<file path="src/rtl/usb_xact_ctrl.sv">
// usb_xact_ctrl: host-side USB transaction sequencer.
// Runs one OUT (token, DATA0, wait handshake) or IN (token, wait DATA0, send
// ACK) transaction per start, with device-silence timeout and bounded retry.
// Ports:
//   clk, rst           clock, async active-high reset
//   start, is_in       transaction request / direction (sampled together)
//   tx_req/type/pid    transmit pipeline request, held until tx_done
//   tx_done            transmit pipeline completion pulse
//   rx_en              line direction: 1 = device may drive
//   rx_valid/pid/crc   decoded packet from the receive pipeline
//   busy, done         transaction in progress / one-cycle completion pulse
//   success, fail      result, valid with done, held until next start
module usb_xact_ctrl #(
  parameter int TIMEOUT   = 64,
  parameter int MAX_RETRY = 3
) (
  input  logic       clk,
  input  logic       rst,
  input  logic       start,
  input  logic       is_in,
  output logic       tx_req,
  output logic [1:0] tx_type,
  output logic [3:0] tx_pid,
  input  logic       tx_done,
  output logic       rx_en,
  input  logic       rx_valid,
  input  logic [3:0] rx_pid,
  input  logic       rx_crc_ok,
  output logic       busy,
  output logic       done,
  output logic       success,
  output logic       fail
);

  localparam logic [3:0] PID_OUT   = 4'b0001;
  localparam logic [3:0] PID_IN    = 4'b1001;
  localparam logic [3:0] PID_DATA0 = 4'b0011;
  localparam logic [3:0] PID_ACK   = 4'b0010;
  localparam logic [3:0] PID_STALL = 4'b1110;
  // NAK needs no decode: it takes the same retry path as any unexpected PID.

  localparam logic [7:0] TMO_LAST  = 8'(TIMEOUT - 1);
  localparam logic [3:0] RTRY_LAST = 4'(MAX_RETRY - 1);

  typedef enum logic [2:0] {
    IDLE, TOK, DATA_TX, WAIT_HS, WAIT_DATA, HS_TX, FIN
  } state_t;

  state_t     state, nxt;
  logic       is_in_q;
  logic [7:0] timer;
  logic [3:0] retry;
  logic       fin_ok, retry_go, timeout, tok_in;

  assign timeout = (timer == TMO_LAST);
  // Token direction comes straight from the input on the accepting edge.
  assign tok_in  = (state == IDLE) ? is_in : is_in_q;

  always_comb begin
    nxt      = state;
    fin_ok   = 1'b0;
    retry_go = 1'b0;
    case (state)
      IDLE:    if (start) nxt = TOK;
      TOK:     if (tx_done) nxt = is_in_q ? WAIT_DATA : DATA_TX;
      DATA_TX: if (tx_done) nxt = WAIT_HS;
      WAIT_HS: begin
        // rx_valid checked first so it wins over a same-cycle timeout
        if (rx_valid) begin
          if (rx_pid == PID_ACK && rx_crc_ok) begin
            nxt    = FIN;
            fin_ok = 1'b1;
          end else if (rx_pid == PID_STALL) begin
            nxt = FIN;
          end else begin
            retry_go = 1'b1;
          end
        end else if (timeout) begin
          retry_go = 1'b1;
        end
      end
      WAIT_DATA: begin
        if (rx_valid) begin
          if (rx_pid == PID_DATA0 && rx_crc_ok) nxt = HS_TX;
          else if (rx_pid == PID_STALL)         nxt = FIN;
          else                                  retry_go = 1'b1;
        end else if (timeout) begin
          retry_go = 1'b1;
        end
      end
      HS_TX: begin
        if (tx_done) begin
          nxt    = FIN;
          fin_ok = 1'b1;
        end
      end
      FIN:     nxt = IDLE;
      default: nxt = IDLE;
    endcase
    if (retry_go) nxt = (retry < RTRY_LAST) ? TOK : FIN;
  end

  // Outputs are decoded from the next state so they register in step with it.
  always_ff @(posedge clk or posedge rst) begin
    if (rst) begin
      state   <= IDLE;
      is_in_q <= 1'b0;
      timer   <= '0;
      retry   <= '0;
      tx_req  <= 1'b0;
      tx_type <= '0;
      tx_pid  <= '0;
      rx_en   <= 1'b0;
      busy    <= 1'b0;
      done    <= 1'b0;
      success <= 1'b0;
      fail    <= 1'b0;
    end else begin
      state <= nxt;
      if (state == IDLE && start) begin
        is_in_q <= is_in;
        retry   <= '0;
        success <= 1'b0;
        fail    <= 1'b0;
      end
      if (retry_go && retry < RTRY_LAST) retry <= retry + 4'd1;

      if ((nxt == WAIT_HS || nxt == WAIT_DATA) && nxt != state)
        timer <= '0;
      else if (state == WAIT_HS || state == WAIT_DATA)
        timer <= timer + 8'd1;

      if (nxt == FIN) begin
        success <= fin_ok;
        fail    <= ~fin_ok;
      end

      busy   <= (nxt != IDLE) && (nxt != FIN);
      done   <= (nxt == FIN);
      rx_en  <= (nxt == WAIT_HS) || (nxt == WAIT_DATA);
      tx_req <= (nxt == TOK) || (nxt == DATA_TX) || (nxt == HS_TX);
      case (nxt)
        TOK: begin
          tx_type <= 2'd1;
          tx_pid  <= tok_in ? PID_IN : PID_OUT;
        end
        DATA_TX: begin
          tx_type <= 2'd2;
          tx_pid  <= PID_DATA0;
        end
        HS_TX: begin
          tx_type <= 2'd3;
          tx_pid  <= PID_ACK;
        end
        default: begin
          tx_type <= 2'd0;
          tx_pid  <= 4'd0;
        end
      endcase
    end
  end

endmodule

</file>
<file path="config.mk">
export PLATFORM = ihp-sg13g2
export DESIGN_NAME = usb_xact_ctrl
export DESIGN_NICKNAME = d
export VERILOG_FILES = /design/src/rtl/usb_xact_ctrl.sv
export SDC_FILE = /design/constraint.sdc
export NUM_CORES = 1
export LEC_CHECK = 0
export ABC_CLOCK_PERIOD_IN_PS = 1740
export BUFFER_PORTS_ARGS = -buffer_cell sg13g2_buf_2
export CORE_ASPECT_RATIO = 1.1
export CORE_MARGIN = 35
export CORE_UTILIZATION = 50
export CTS_CLUSTER_SIZE = 4
export DETAILED_ROUTE_END_ITERATION = 12
export PLACE_DENSITY = 0.74
export SYNTH_ARGS = -nofsm -noshare
export SYNTH_HDL_FRONTEND = slang
export SYNTH_SLANG_ARGS = --single-unit
export TNS_END_PERCENT = 50
</file>
<file path="constraint.sdc">
create_clock -name clk -period 1.74 [get_ports clk]
set_input_delay 0.261 -clock clk [delete_from_list [all_inputs] [get_ports clk]]
set_output_delay 0.261 -clock clk [all_outputs]
set_load 0.01 [all_outputs]
</file>
==> summary.txt, run 1 <==
Placement
  – Placed Cells: between 150 and 200
  – I/O Buffers: 21
  – Placed cell area: between 2000 and 3000 um2
  – Placer congestion estimate: between 0.4 and 0.5
  – Final HPWL DP: around 3.5 mm

Global route
  – Largest net degree at the start of global routing: 9
  – GRT Resource Usage Total: 0.0318
  – GRT overflow: 0
  – Grt peak-use layer: Metal2
  – Global routing usage on Metal2: 0.0861
  – GR Layer Usage Metal3: 0.0454
  – Number of global-route vias before repair: 1,078
  – Metal4 GRT Util: 0
  – Initial antenna violation count: 0
  – First-pass GRT wire length: ~6.7 mm

Logic synthesis
  – Post-synthesis xor/xnor area fraction: 0.0490
  – Compound-gate portion of the synthesized area: 0.0912
  – Post-synthesis mux area share: 0.0314
  – #FFs+latches synth: 24
  – Sequential fraction of the synthesis area: 0.497
  – Synth unique cells: 29
  – Largest family of logic cells by synthesized area: simple AND/OR/NAND/NOR gates
  – Top-area cell type share of the netlist area: 0.497
  – Area contributors post-synth: dfrbpq_1 50%, o21ai_1 5.4%, nand2_1 4.9%, nor2_1 4.6%, xor2_1 3.7%
  – Synthesis Warnings: 1
  – Syn_nets: 161
  – Post-synth design cell area: between 2000 and 2500 um2
  – Post-Syn Instances: 150
  – Syn Area/Cell: between 15 and 20 um2
  – Simple-gate share of the synthesized area: 0.286
  – Synth area leader: dfrbpq_1

Timing
  – Total Neg Setup Slack: 0 ps
  – Max-slew violations: 0
  – Period utilisation layout: 0.846
  – Max Freq: 679 MHz
  – Max_slew headroom: 0.913
  – Final setup viols: 0
  – Final hold vios: 0
  – Final setup skew: 4.51 ps
  – Worst Tran Pin Value: approximately 220 ps
  – Final worst path period need: 1470 ps
  – Max-fanout violation count: 0
  – RSZ-0062 raised after global routing: false

Floorplanning
  – # rows: 18
  – Die W: around 140 um
  – Starting Density: 0.533
  – I/O pin total: 23
  – Die Y: approximately 140 um
  – DIE AREA: about 19,000 um2
  – Tap Count: 0
  – Core area: 4440 um2

Critical path
  – Worst reg2reg startpoint: state[1]$_DFF_PP0_
  – Element type at the critical path start: flip-flop
  – Worst setup EP type: flip-flop
  – WP data required: between 1500 and 2000 ps
  – Maximum fanout along the worst path: 8
  – CP dominant cell by count: nand2_1
  – Worst R2R Path Depth: 7
  – Worst endpoint data arrival time: roughly 1600 ps
  – Critical path class: reg -> reg
  – Crit-path slowest cell: dfrbpq_1
  – Reg2reg setup slack: about 270 ps
  – R2r endpoint: tx_pid[3]$_DFF_PP0_
  – Critical Path Max Stage Delay: about 280 ps
  – Worst path cell trace: nand3b_1 > a21o_1 > a22oi_1 > buf_1 > nand2_1 > nand2_1 > and3_1

Pwr
  – Lkg Pwr: 128 nW
  – Maximum VDD drop: between 2 and 3 mV
  – PD cells: about 740 nW/um2

Worst hold path
  – Worst hold endpoint: is_in_q$_DFFE_PP0P_
  – Hold crit path type: in -> reg
  – Min-delay src: is_in
  – Hold path cells: 2

Clocking
  – Clk slew on worst S/H paths: 70 ps
  – Number of gates resized after CTS: 0
  – TritonCTS Buffers: 5
  – Num Clock Sinks: 24
  – Hold buffers post-CTS: 0
  – CTS tree: done
  – Setup fix buffers added after clock tree synthesis: 0
  – CTS H-tree lvls: 2
  – Clk Latency, worst-skew pair: approximately 200 ps
  – Clk root buf: buf_2
  – Clk buf depth: 2

Finish
  – Design Area, Final: around 2600 um2
  – Number of diodes: 0
  – Final net count: 190
  – Layout area overhead: 9.81%
  – Layout Cells excl Fill: between 150 and 200
  – Share of cells above drive strength 1: 0.164

Route
  – DRC: 0
  – Wire per inst: ~24 um
  – Via count: roughly 1,000
  – Drt pass-1 iters: 4
  – Post-route ant nets: 0
  – DR iter-0 viols: between 40 and 50
  – Final wirelength: between 4 and 5 mm
  – Via/cell ratio: slightly below 6

Outcome
  – Outcome: finished clean

Flow run
  – Max cap viols: 0
[worst max-delay path by stage]
| stage | start | slack (ps) | to |
|---|---|---|---|
| 6_report | state[1]$_DFF_PP0_ | 270 | tx_pid[3]$_DFF_PP0_ |
| 5_1_grt | timer[5]$_DFFE_PP0P_ | 150 | tx_pid[3]$_DFF_PP0_ |
| 4_1_cts | state[0]$_DFF_PP0_ | 280 | tx_pid[3]$_DFF_PP0_ |
| 3_5_place_dp | rx_pid[3] | 180 | tx_pid[1]$_DFF_PP0_ |
| 3_3_place_gp | rx_pid[3] | 200 | tx_pid[1]$_DFF_PP0_ |
| 2_1_floorplan | rx_pid[3] | 450 | tx_pid[0]$_DFF_PP0_ |
[routing by layer]
layer / up-vias / routed length (um)
Metal1: 569 / -
Metal2: 465 / 2660
Metal3: 12 / 1560
Metal4: 0 / 82
Metal5: - / 0
[cell type report]
| class | instances | area (um2) |
|---|---|---|
| Fill cell | 239 | 1840 |
| Sequential cell | 24 | 1180 |
| Multi-Input combinational cell | 110 | 1080 |
| Timing Repair Buffer | 27 | 234 |
| Inverter | 10 | 54.4 |
| Clock buffer | 5 | 45.4 |
| Tie cell | 1 | 7.26 |
[Yosys cell counts]
cell type   n
nor2_1     15
buf_2       2
and3_1      2
o21ai_1    14
nand2_1    16
xor2_1      6
a22oi_1     2
nand4_1     3
xnor2_1     2
nand3b_1    4
nor2b_1     6
or4_1       1
nor4_1      3
dfrbpq_1   24
or2_1       3
nand2b_2    1
mux2_1      3
a21oi_1     3
a21o_1      2
nand2b_1    5
buf_4       1
nor3_1      5
inv_1      10
mux2_2      1
nand3_1     5
a21oi_2     1
and2_1      7
tielo       1
buf_1       2
[logic make-up (layout without fill, tap and decap cells)]
family                 count (synthesis)  after routing
AND/OR/NAND/NOR                       76             76
flip-flops                            24             24
AO/OA/AOI/OAI                         22             22
buffers and inverters                 15             42
XOR/XNOR                               8              8
multiplexers                           4              4
other                                  1              1
[power breakdown]
part,switching [mW],total (mW),internal [mW]
combinational,0.362,0.674,0.312
sequential,0.0824,1.09,1.01
clock,0.105,0.163,0.0575
total,0.550,1.93,1.38
[worst max-delay path, delay by kind of cell, from the launching register on]
family | cells | cell delay [ps]
AND/OR/NAND/NOR | 4 | 570
AO/OA/AOI/OAI | 2 | 310
flip-flops | 1 | 280
buffers and inverters | 1 | 190
[flip-flops by register name, indices dropped and copies added (netlist names)]
name     flops
retry        2
success      1
rx_en        1
state        3
busy         1
tx_pid       3
tx_type      1
fail         1
done         1
timer        8
tx_req       1
is_in_q      1
[placed cells by master, fill, tap and decap left out, types with 4 or more instances in the layout]
cell type  count
nand3_1        5
inv_1         10
nand2b_1       5
nand3b_1       4
dfrbpq_1      24
nand2_1       16
and2_1         7
nor2b_1        6
buf_2         26
nor3_1         5
xor2_1         6
o21ai_1       14
nor2_1        15
buf_1          6
[metrics by stage]
stage | power (mW) | hold slack (ps) | setup WS [ps] | utilization
5_1_grt | 2.04 | 243 | 150 | 0.585
3_5_place_dp | 1.78 | 292 | 181 | 0.575
6_report | 1.93 | 266 | 268 | 0.585
2_1_floorplan | 1.58 | 270 | 447 | -
4_1_cts | 1.94 | 258 | 283 | 0.585
3_3_place_gp | 1.77 | 284 | 198 | 0.575
Note: power is estimated with default switching activity, not from simulation.
==> inputs of run 2 (changes only) <==
ABC_CLOCK_PERIOD_IN_PS = 1500   (was 1740)
clock period = 1.5 ns   (was 1.74 ns; I/O delays follow)
==> run 2 against run 1 <==
  * Power rose by 18%
  * Largest power group unchanged
  * First-iteration DRC count rose by 31%
  * Final cell count rose by 2.8%
  * Maximum frequency rose by 7.0%
  * Clock-buffer cell count did not move
  * Non-clock buffer count rose by 5
  * Worst hold slack got worse by 32 ps
==> summary.txt, run 2 (synthesis gave the netlist of run 1 again) <==
Critical path
  – Worst setup EP type: flip-flop (unchanged)
  – Crit-path slowest cell: mux2_2 (was dfrbpq_1)
  – Element type at the critical path start: flip-flop (unchanged)
  – Maximum fanout along the worst path: 5 (was 8)
  – Critical Path Max Stage Delay: 250 ps (was 280 ps)
  – Worst endpoint data arrival time: 1440 ps (was 1550 ps)
  – Critical path class: reg -> reg (unchanged)
  – WP data required: 1560 ps (was 1820 ps)
  – Worst path cell trace: nand2_1 > nor3_1 > nand4_1 > a22oi_1 > mux2_2 > xor2_1 > o21ai_1 (was nand3b_1 > a21o_1 > a22oi_1 > buf_1 > nand2_1 > nand2_1 > and3_1)

Route
  – DRC: 0 (unchanged)
  – Via/cell ratio: 5.98 (was 5.91)
  – Post-route ant nets: 0 (unchanged)
  – DR iter-0 viols: 55 (was 42)
  – Final wirelength: 4.34 mm (was 4.31 mm)
  – Wire per inst: 23.8 um (was 24.3 um)
  – Max Used Layer: Metal4 (unchanged)
  – Via count: 1,088 (was 1,046)
  – WL Metal2: 2.66 mm (about the same)
  – Metal4 wire len: 57 um (was 82 um)
  – Metal3 WL: 1.63 mm (was 1.56 mm)
  – Drt pass-1 iters: 4 (unchanged)

Pwr
  – Maximum VDD drop: 6.91 mV (was 2.98 mV)
  – Reg power frac: 0.558 (was 0.566)
  – Clock share of power: 0.083 (was 0.084)
  – Comb pwr share: 0.359 (was 0.350)
  – PD cells: 858 nW/um2 (was 742 nW/um2)
  – Switching share of total power: 0.284 (was 0.285)
  – Lkg Pwr: 124 nW (was 128 nW)
  – P_int: 1.63 mW (was 1.38 mW)
  – Psw: 647 uW (was 550 uW)

Timing
  – Final hold vios: 0 (unchanged)
  – Max Freq: 727 MHz (was 679 MHz)
  – Max-fanout violation count: 0 (unchanged)
  – Max-slew violations: 0 (unchanged)
  – Final setup skew: 7.65 ps (was 4.51 ps)
  – Final worst path period need: 1380 ps (was 1470 ps)
  – Worst Tran Pin Value: 220 ps (was 219 ps)
  – Final setup viols: 0 (unchanged)
  – Period utilisation layout: 0.917 (was 0.846)
  – RSZ-0062 raised after global routing: false (unchanged)
  – Total Neg Setup Slack: 0 ps (unchanged)
  – Max_slew headroom: 0.912 (was 0.913)

Clocking
  – Clk buf depth: 2 (unchanged)
  – Clk root buf: buf_2 (unchanged)
  – Num Clock Sinks: 24 (unchanged)
  – CTS H-tree lvls: 2 (unchanged)
  – Setup fix buffers added after clock tree synthesis: 0 (unchanged)
  – TritonCTS Buffers: 5 (unchanged)
  – CTS tree: done (unchanged)
  – Clk Latency, worst-skew pair: 200 ps (about the same)
  – Clk slew on worst S/H paths: 70 ps (about the same)

Global route
  – Initial antenna violation count: 0 (unchanged)
  – Number of global-route vias before repair: 1,101 (was 1,078)
  – First-pass GRT wire length: 6.98 mm (was 6.70 mm)
  – GRT overflow: 0 (unchanged)
  – Largest net degree at the start of global routing: 9 (unchanged)
  – GRT Resource Usage Total: 0.0326 (was 0.0318)

Outcome
  – Outcome: finished clean (unchanged)

Finish
  – Layout Cells excl Fill: 182 (was 177)
  – Register with the most flip-flops: timer (unchanged)
  – Number of diodes: 0 (unchanged)
  – Max FFs per register: 8 (unchanged)
  – Biggest regs: timer (8), state (3), tx_pid (3) (unchanged)
  – Final net count: 195 (was 190)
  – Finished Core Util: 0.598 (was 0.585)
  – Most frequent cells in the layout: 27 x buf_2, 24 x dfrbpq_1, 15 x nand2_1, 15 x nor2_1, 14 x o21ai_1 (was 26 x buf_2, 24 x dfrbpq_1, 16 x nand2_1)
  – Design Area, Final: 2660 um2 (was 2600 um2)
  – Leading cell type in the layout, fill and taps excluded: buf_2 (unchanged)
  – Layout area overhead: 12.3% (was 9.81%)
  – Share of cells above drive strength 1: 0.176 (was 0.164)

Floorplanning
  – Starting Density: 0.533 (unchanged)
  – Tap Count: 0 (unchanged)
  – Die W: 136 um (unchanged)
  – DIE AREA: 19,300 um2 (unchanged)
  – Core area: 4440 um2 (unchanged)
  – # rows: 18 (unchanged)
  – Die Y: 142 um (unchanged)
  – I/O pin total: 23 (unchanged)

Placement
  – Final HPWL DP: 3.64 mm (was 3.51 mm)
  – Placed cell area: 2610 um2 (was 2550 um2)
  – Placed Cells: 177 (was 172)
  – I/O Buffers: 21 (unchanged)
  – Placer congestion estimate: 0.488 (was 0.487)

Worst hold path
  – Hold crit path type: in -> reg (unchanged)

Flow run
  – Max cap viols: 0 (unchanged)
run 2: changes by cell type in the layout (fill, tap and decap cells not counted):
cell     change
buf_1        +3
buf_2        +1
buf_8        +1
nand2_1      -1
nand2_2      +1
run 2: final cells by class:
class	count	area (um2)
clock buffers	5	45.4
repair buffers	32	288
multi-input cells	110	1090
tie cells	1	7.26
fillers	240	1780
flip-flops and latches	24	1180
inverters	10	54.4
run 2: worst max-delay path, delay by kind of cell, from the launching register on:
family,cells,cell delay [ps]
AOI/OAI and AO/OA,2,300
DFF,1,220
and+or+nand+nor,3,350
xor gates and xnor gates,1,120
muxes,1,250
run 2: power groups by stage:
stage          logic (mW)  clock network [mW]  registers, mW
2_1_floorplan       0.560                   0           1.28
3_3_place_gp        0.802                   0           1.28
3_5_place_dp        0.822                   0           1.29
4_1_cts             0.824               0.194           1.27
5_1_grt             0.912               0.218           1.29
6_report            0.820               0.189           1.27
run 2: repair_timing:
action                                 CTS  global route
setup endpoints to repair                0             3
endpoints found under the hold margin    0             0
hold buffers                             0             0
gates resized for setup                  0             2
run 2: metal layers:
layer | GRT usage | up-vias
Metal5 | 0 | -
Metal4 | 0 | 0
Metal3 | 0.0464 | 18
Metal1 | - | 581
Metal2 | 0.0884 | 489
run 2: worst paths after layout:
check | from | slack [ps] | end | depth (start not counted)
setup / recovery | timer[4]$_DFFE_PP0P_ | 120 | tx_pid[0]$_DFF_PP0_ | 7
hold / removal | is_in | 230 | is_in_q$_DFFE_PP0P_ | 2
setup reg to reg | timer[4]$_DFFE_PP0P_ | 120 | tx_pid[0]$_DFF_PP0_ | 7
hold reg to reg | retry[0]$_DFFE_PP0P_ | 310 | retry[0]$_DFFE_PP0P_ | 1
max in group asynchronous | rst | 860 | timer[1]$_DFFE_PP0P_ | 3
min in group asynchronous | rst | 340 | state[0]$_DFF_PP0_ | 2
run 2: stage by stage:
stage	hold slack (ps)	power [mW]	worst slack [ps]
final	234	2.28	124
after global placement	283	2.08	111
after CTS	227	2.29	79.3
after detailed placement	294	2.11	45.1
after global routing	209	2.42	6.56
after floorplan	270	1.84	243
